<file path="src/rtl/color_sensor_emulator.sv">
// Behavioural stand-in for a colour-to-frequency sensor: emits a square wave whose half-period
// comes from a per-filter table scaled by the reader's scale select. Define SENSOR_EMU_JITTER_EN for 0/+1 cycle jitter.
module color_sensor_emulator #(
    parameter int HP_W          = 16,
    parameter int SETTLE_CYCLES = 64,
    parameter int HP_RED_RST    = 1000,
    parameter int HP_BLUE_RST   = 1200,
    parameter int HP_CLEAR_RST  = 400,
    parameter int HP_GREEN_RST  = 1500
) (
    input  logic            clk,
    input  logic            rst_n,
    input  logic [1:0]      scale,
    input  logic [1:0]      filter,
    input  logic            wr_en,
    input  logic [1:0]      wr_sel,
    input  logic [HP_W-1:0] wr_data,
    output logic            sensor_freq,
    output logic            active,
    output logic [15:0]     rise_count
);

    localparam int EFF_W = HP_W + 6;
    localparam int SET_W = $clog2(SETTLE_CYCLES + 1);
    localparam logic [SET_W-1:0] SETTLE_LAST = SET_W'(SETTLE_CYCLES - 1);

    typedef enum logic [1:0] {
        OFF,
        SETTLE,
        RUN
    } state_t;

    function automatic logic [5:0] scale_mult(input logic [1:0] s);
        case (s)
            2'b11:   return 6'd1;
            2'b10:   return 6'd5;
            2'b01:   return 6'd50;
            default: return 6'd0;
        endcase
    endfunction

    function automatic logic [15:0] sat_inc16(input logic [15:0] v);
        return (v == 16'hFFFF) ? v : v + 16'd1;
    endfunction

    state_t             state;
    logic [HP_W-1:0]    hp_tbl [4];
    logic [1:0]         scale_q;
    logic [1:0]         filter_q;
    logic [SET_W-1:0]   settle_cnt;
    logic [EFF_W-1:0]   cnt;
    logic [EFF_W-1:0]   hp_lat;
    logic [EFF_W-1:0]   hp_last;
    logic [EFF_W-1:0]   eff_hp;
    logic [EFF_W-1:0]   lat_next;
    logic               chg;
    logic               at_boundary;

    // Product of a HP_W table entry and a 6-bit multiplier never exceeds EFF_W bits.
    assign eff_hp      = EFF_W'(hp_tbl[filter]) * EFF_W'(scale_mult(scale));
    assign chg         = (scale != scale_q) || (filter != filter_q);
    assign hp_last     = hp_lat - EFF_W'(1);
    assign at_boundary = (hp_lat != '0) && (cnt == hp_last);

`ifdef SENSOR_EMU_JITTER_EN
    logic [7:0] lfsr;
    logic       toggle;

    assign toggle   = (state == RUN) && (scale != 2'b00) && !chg && at_boundary;
    // Dark channels must stay exactly zero so they never start toggling.
    assign lat_next = (eff_hp == '0) ? eff_hp : eff_hp + EFF_W'(lfsr[0]);

    always_ff @(posedge clk or negedge rst_n) begin
        if (!rst_n) begin
            lfsr <= 8'hA5;
        end else if (toggle) begin
            lfsr <= {lfsr[6:0], lfsr[7] ^ lfsr[5] ^ lfsr[4] ^ lfsr[3]};
        end
    end
`else
    assign lat_next = eff_hp;
`endif

    always_ff @(posedge clk or negedge rst_n) begin
        if (!rst_n) begin
            hp_tbl[0] <= HP_W'(HP_RED_RST);
            hp_tbl[1] <= HP_W'(HP_BLUE_RST);
            hp_tbl[2] <= HP_W'(HP_CLEAR_RST);
            hp_tbl[3] <= HP_W'(HP_GREEN_RST);
        end else if (wr_en) begin
            hp_tbl[wr_sel] <= wr_data;
        end
    end

    always_ff @(posedge clk or negedge rst_n) begin
        if (!rst_n) begin
            state       <= OFF;
            scale_q     <= 2'b00;
            filter_q    <= 2'b00;
            settle_cnt  <= '0;
            cnt         <= '0;
            hp_lat      <= '0;
            sensor_freq <= 1'b0;
            active      <= 1'b0;
            rise_count  <= '0;
        end else begin
            scale_q  <= scale;
            filter_q <= filter;
            case (state)
                OFF: begin
                    sensor_freq <= 1'b0;
                    active      <= 1'b0;
                    if (scale != 2'b00) begin
                        state      <= SETTLE;
                        settle_cnt <= '0;
                    end
                end
                SETTLE: begin
                    sensor_freq <= 1'b0;
                    active      <= 1'b0;
                    if (scale == 2'b00) begin
                        state <= OFF;
                    end else if (chg) begin
                        settle_cnt <= '0;
                    end else if (settle_cnt == SETTLE_LAST) begin
                        state      <= RUN;
                        active     <= 1'b1;
                        cnt        <= '0;
                        rise_count <= '0;
                        hp_lat     <= lat_next;
                    end else begin
                        settle_cnt <= settle_cnt + SET_W'(1);
                    end
                end
                RUN: begin
                    if (scale == 2'b00) begin
                        state       <= OFF;
                        sensor_freq <= 1'b0;
                        active      <= 1'b0;
                    end else if (chg) begin
                        state       <= SETTLE;
                        settle_cnt  <= '0;
                        sensor_freq <= 1'b0;
                        active      <= 1'b0;
                    end else if (hp_lat == '0) begin
                        // Dark channel: keep polling the table so a new value starts promptly.
                        hp_lat <= lat_next;
                    end else if (at_boundary) begin
                        sensor_freq <= ~sensor_freq;
                        cnt         <= '0;
                        hp_lat      <= lat_next;
                        if (!sensor_freq) begin
                            rise_count <= sat_inc16(rise_count);
                        end
                    end else begin
                        cnt <= cnt + EFF_W'(1);
                    end
                end
                default: begin
                    state       <= OFF;
                    sensor_freq <= 1'b0;
                    active      <= 1'b0;
                end
            endcase
        end
    end

endmodule

</file>
<file path="config.mk">
export PLATFORM = ihp-sg13g2
export DESIGN_NAME = color_sensor_emulator
export DESIGN_NICKNAME = d
export VERILOG_FILES = /design/src/rtl/color_sensor_emulator.sv
export SDC_FILE = /design/constraint.sdc
export NUM_CORES = 1
export LEC_CHECK = 0
export ABC_CLOCK_PERIOD_IN_PS = 2600
export BUFFER_PORTS_ARGS = -buffer_cell sg13g2_buf_2
export CAP_MARGIN = 30
export CELL_PAD_IN_SITES_DETAIL_PLACEMENT = 1
export CELL_PAD_IN_SITES_GLOBAL_PLACEMENT = 2
export CORE_UTILIZATION = 38
export CTS_CLUSTER_DIAMETER = 30
export CTS_CLUSTER_SIZE = 6
export DETAILED_ROUTE_END_ITERATION = 8
export GPL_TIMING_DRIVEN = 0
export PLACE_DENSITY = 0.82
export SLEW_MARGIN = 30
export SYNTH_ARGS = -nofsm -noshare
export SYNTH_HDL_FRONTEND = slang
export SYNTH_SLANG_ARGS = --single-unit
</file>
<file path="constraint.sdc">
create_clock -name clk -period 2.6 [get_ports clk]
set_clock_uncertainty 0.2 [all_clocks]
set_input_delay 0.13 -clock clk [delete_from_list [all_inputs] [get_ports clk]]
set_output_delay 0.13 -clock clk [all_outputs]
set_load 0.01 [all_outputs]
</file>
==> results by group <==
Synthesis
  • Syn Area/Cell: about 16 µm²
  • List of most frequent post-synthesis cells: o21ai_1, dfrbpq_1, nand2_1, nor2_1, a21oi_1
  • Dominant cell type by area after synthesis: dfrbpq_1
  • Top-count cell post-synth: o21ai_1
  • Mapped cell area: around 17000 µm²
  • Ys Warns: 1
  • Synth area leaders: dfrbpq_1, o21ai_1, mux2_1
  • Post-synth top flop: dfrbpq_1
  • Yosys top cell area share: roughly two fifths
  • Gate Count Post-Synth: between 1000 and 1500
  • Net Count, Synth: 1135
  • Seq cells post-synth: 139
  • Netlist cell types: 38
  • Post-synthesis sequential area ratio: between 30% and 40%

Die
  • Full die area: a little over 60000 µm²
  • Die Ht: approximately 250 µm
  • Tap Cells: 0
  • Die W: 248 µm
  • I/O Pins: between 40 and 50
  • Initial Util: 38.4%
  • Core Box Area: 45000 µm²
  • Row Count: 56

Global routing
  • Antenna violations before repair: 0
  • GRT Total Usage: under 10%
  • Largest net degree at the start of global routing: 17
  • First-pass GRT wire length: 66400 µm
  • Total gr overflow: 0
  • Vias in the first global route: ~9700

Setup path
  • Crit path launch type: register
  • Worst path required time: approximately 2600 ps
  • Reg2reg start: hp_lat[3]
  • Crit path DAT: 2770 ps
  • CP Capture Type: register
  • Kind of critical path: reg2reg
  • CP Launch Point: hp_lat[3]
  • Worst-path fanout max: 8

Placement
  • Post-detail-place hpwl: between 30000 and 40000 µm
  • Port buffer count: between 40 and 50
  • RD Place Congestion: roughly 0.47

Cells and area
  • Share of cells above drive strength 1: 21.2%
  • Final net count: 1442
  • Register Area: 6840 µm²
  • Antenna diode count: 0
  • # fillers: ~3000
  • Area of the multi-input gates: between 9000 and 10000 µm²
  • Area Overhead vs Synth: 28.8%
  • Core Util, Final: between 40% and 50%

Detailed routing
  • Post-route ant nets: 0
  • DRT Pass-1 Iters: 5
  • DR iter-0 viols: 473
  • DR WL Metal3: ~17000 µm
  • # DRC: 0
  • Wire length per cell: between 30 and 40 µm
  • Metal4 WL: approximately 1700 µm
  • Via/cell ratio: 6.54
  • DRT Metal2 WL: roughly 25000 µm
  • DRT Wirelength: between 40000 and 50000 µm
  • Vias: slightly above 9000

Pwr
  • Power Dens Cells: 337 nW/µm²
  • Static leakage: around 1.5 µW
  • VDD IR max: 0.0188 V
  • Tot Pwr: 7500 µW

Timing
  • Final hold vios: 0
  • Final period utilization: 106%
  • Final worst slack: -145 ps
  • Max-slew violation count: 0
  • Max-fanout violation count: 1
  • Final setup fails: 30
  • Max frequency: 0.364 GHz
  • Min Tclk post-route: roughly 2700 ps
  • RSZ-0062 raised after global routing: yes
  • Max-slew headroom: 86.2%
  • Worst Tran Pin Value: between 300 and 400 ps

Clock network
  • Clock Sink Count: around 140
  • H-tree depth: 5
  • CTS tree: built
  • Clock latency on the worst-skew pair: roughly 370 ps
  • Root buffer cell: buf_8
  • CTS max path bufs: 3
  • Worst-path clk slew: ~30 ps
  • CTS Buf Count: 49

Hold path
  • Hold Path Class: in2reg
  • HP Start: filter[1]

Run status
  • Failing checks: fanout limit, setup timing
  • Outcome: complete, but fails checks

Run
  • MaxCap Viol Count: 0
## final timing paths
| kind | endpoint | slack, ps | cells after the start |
|---|---|---|---|
| setup / recovery | rise_count[7] | -150 | 17 |
| hold / removal | filter_q[1] | 50 | 2 |
| setup reg to reg | rise_count[7] | -150 | 17 |
| hold reg to reg | hp_tbl[39] | 90 | 2 |
| max in group asynchronous | hp_tbl[55] | 750 | 7 |
| min in group asynchronous | rise_count[5] | 300 | 3 |
## worst max-delay path, cell delays in order (launching register included)
cell and delay, ps:
dfrbpq_2 180, or4_1 220, buf_8 90, or4_1 240
xnor2_1 140, nor4_2 100, nand4_1 170, or4_1 220
nor4_2 210, a21oi_2 130, nor2_2 80, o21ai_1 70
buf_4 100, nor2_2 120, buf_8 120, buf_16 80
nand2_2 50, o21ai_1 100
## power by group
part	switching (µW)	total [µW]	internal, µW
logic	844	1610	770
registers	88.6	3200	3110
clock network	849	2690	1840
total	1780	7500	5720
## layout by cell type (no fill, tap or decap), types with 21 or more instances in the layout
cell type and count:
buf_1 173, o21ai_1 148, dfrbpq_1 124, nand2_1 94
buf_2 91, inv_1 68, buf_8 63, nor2_1 61
mux2_1 61, a21oi_1 49, xnor2_1 45, nand3_1 45
buf_16 27, dlygate4sd3_1 26, xor2_1 25, mux4_1 25
a21o_1 24, nor2_2 23, nor3_1 22, a22oi_1 22
buf_4 22, nor2b_1 21
## state kept, by name, summed over array words and instances, names as in the netlist
register	cells
sensor_freq	1
state	2
settle_cnt	7
filter_q	2
hp_lat	22
hp_tbl	64
scale_q	2
cnt	22
rise_count	16
active	1
## kinds of logic (layout without fill, tap and decap cells)
logic type                count (synthesis)  after routing  synth area share (%)
AOI/OAI and AO/OA                       273            273                  15.5
xor gates and xnor gates                 70             70                  5.88
buffers and inverters                   159            475                  7.63
DFF                                     139            139                  39.4
muxes                                    86             86                  11.9
and+or+nand+nor                         383            383                  19.7
## routing by layer
layer	part of all wire, %	vias up	track usage, %
Metal1	-	4625	-
Metal2	57	4450	24.5
Metal3	40	240	13.3
Metal4	3.8	5	0
Metal5	0.060	-	0
## what timing repair did
item | 4_1_cts | 5_1_grt
setup buffers | 66 | 48
pin swaps | 47 | 44
gates cloned | 0 | 0
hold endpoints to repair | 69 | 0
setup endpoints to repair | 60 | 60
hold buffers | 26 | 0
gates resized for setup | 132 | 85
## through the flow
| stage | setup TNS, ps | cell area, µm² | hold WS, ps | worst slack, ps | std cells |
|---|---|---|---|---|---|
| after floorplan | 0 | 17300 | -37.8 | 167 | 1110 |
| after global placement | -14920 | 17700 | 35.6 | -511 | 1152 |
| after detailed placement | -40420 | 18300 | 36.8 | -1130 | 1236 |
| after CTS | -2040 | 21500 | 8.41 | -89.5 | 1383 |
| after global routing | -9640 | 22300 | 16.9 | -324 | 1426 |
| final | -1920 | 22300 | 47.4 | -145 | 1426 |
## layout make-up
type                       instances  area share, %
buffer                            91           4.94
clock buffer                      49           6.76
clock inverter                    11          0.269
inverter                          62           1.62
multi-input combinational        812           42.5
sequential                       139           30.7
timing repair buffer             262           13.2
(Power assumes the default switching activity.)
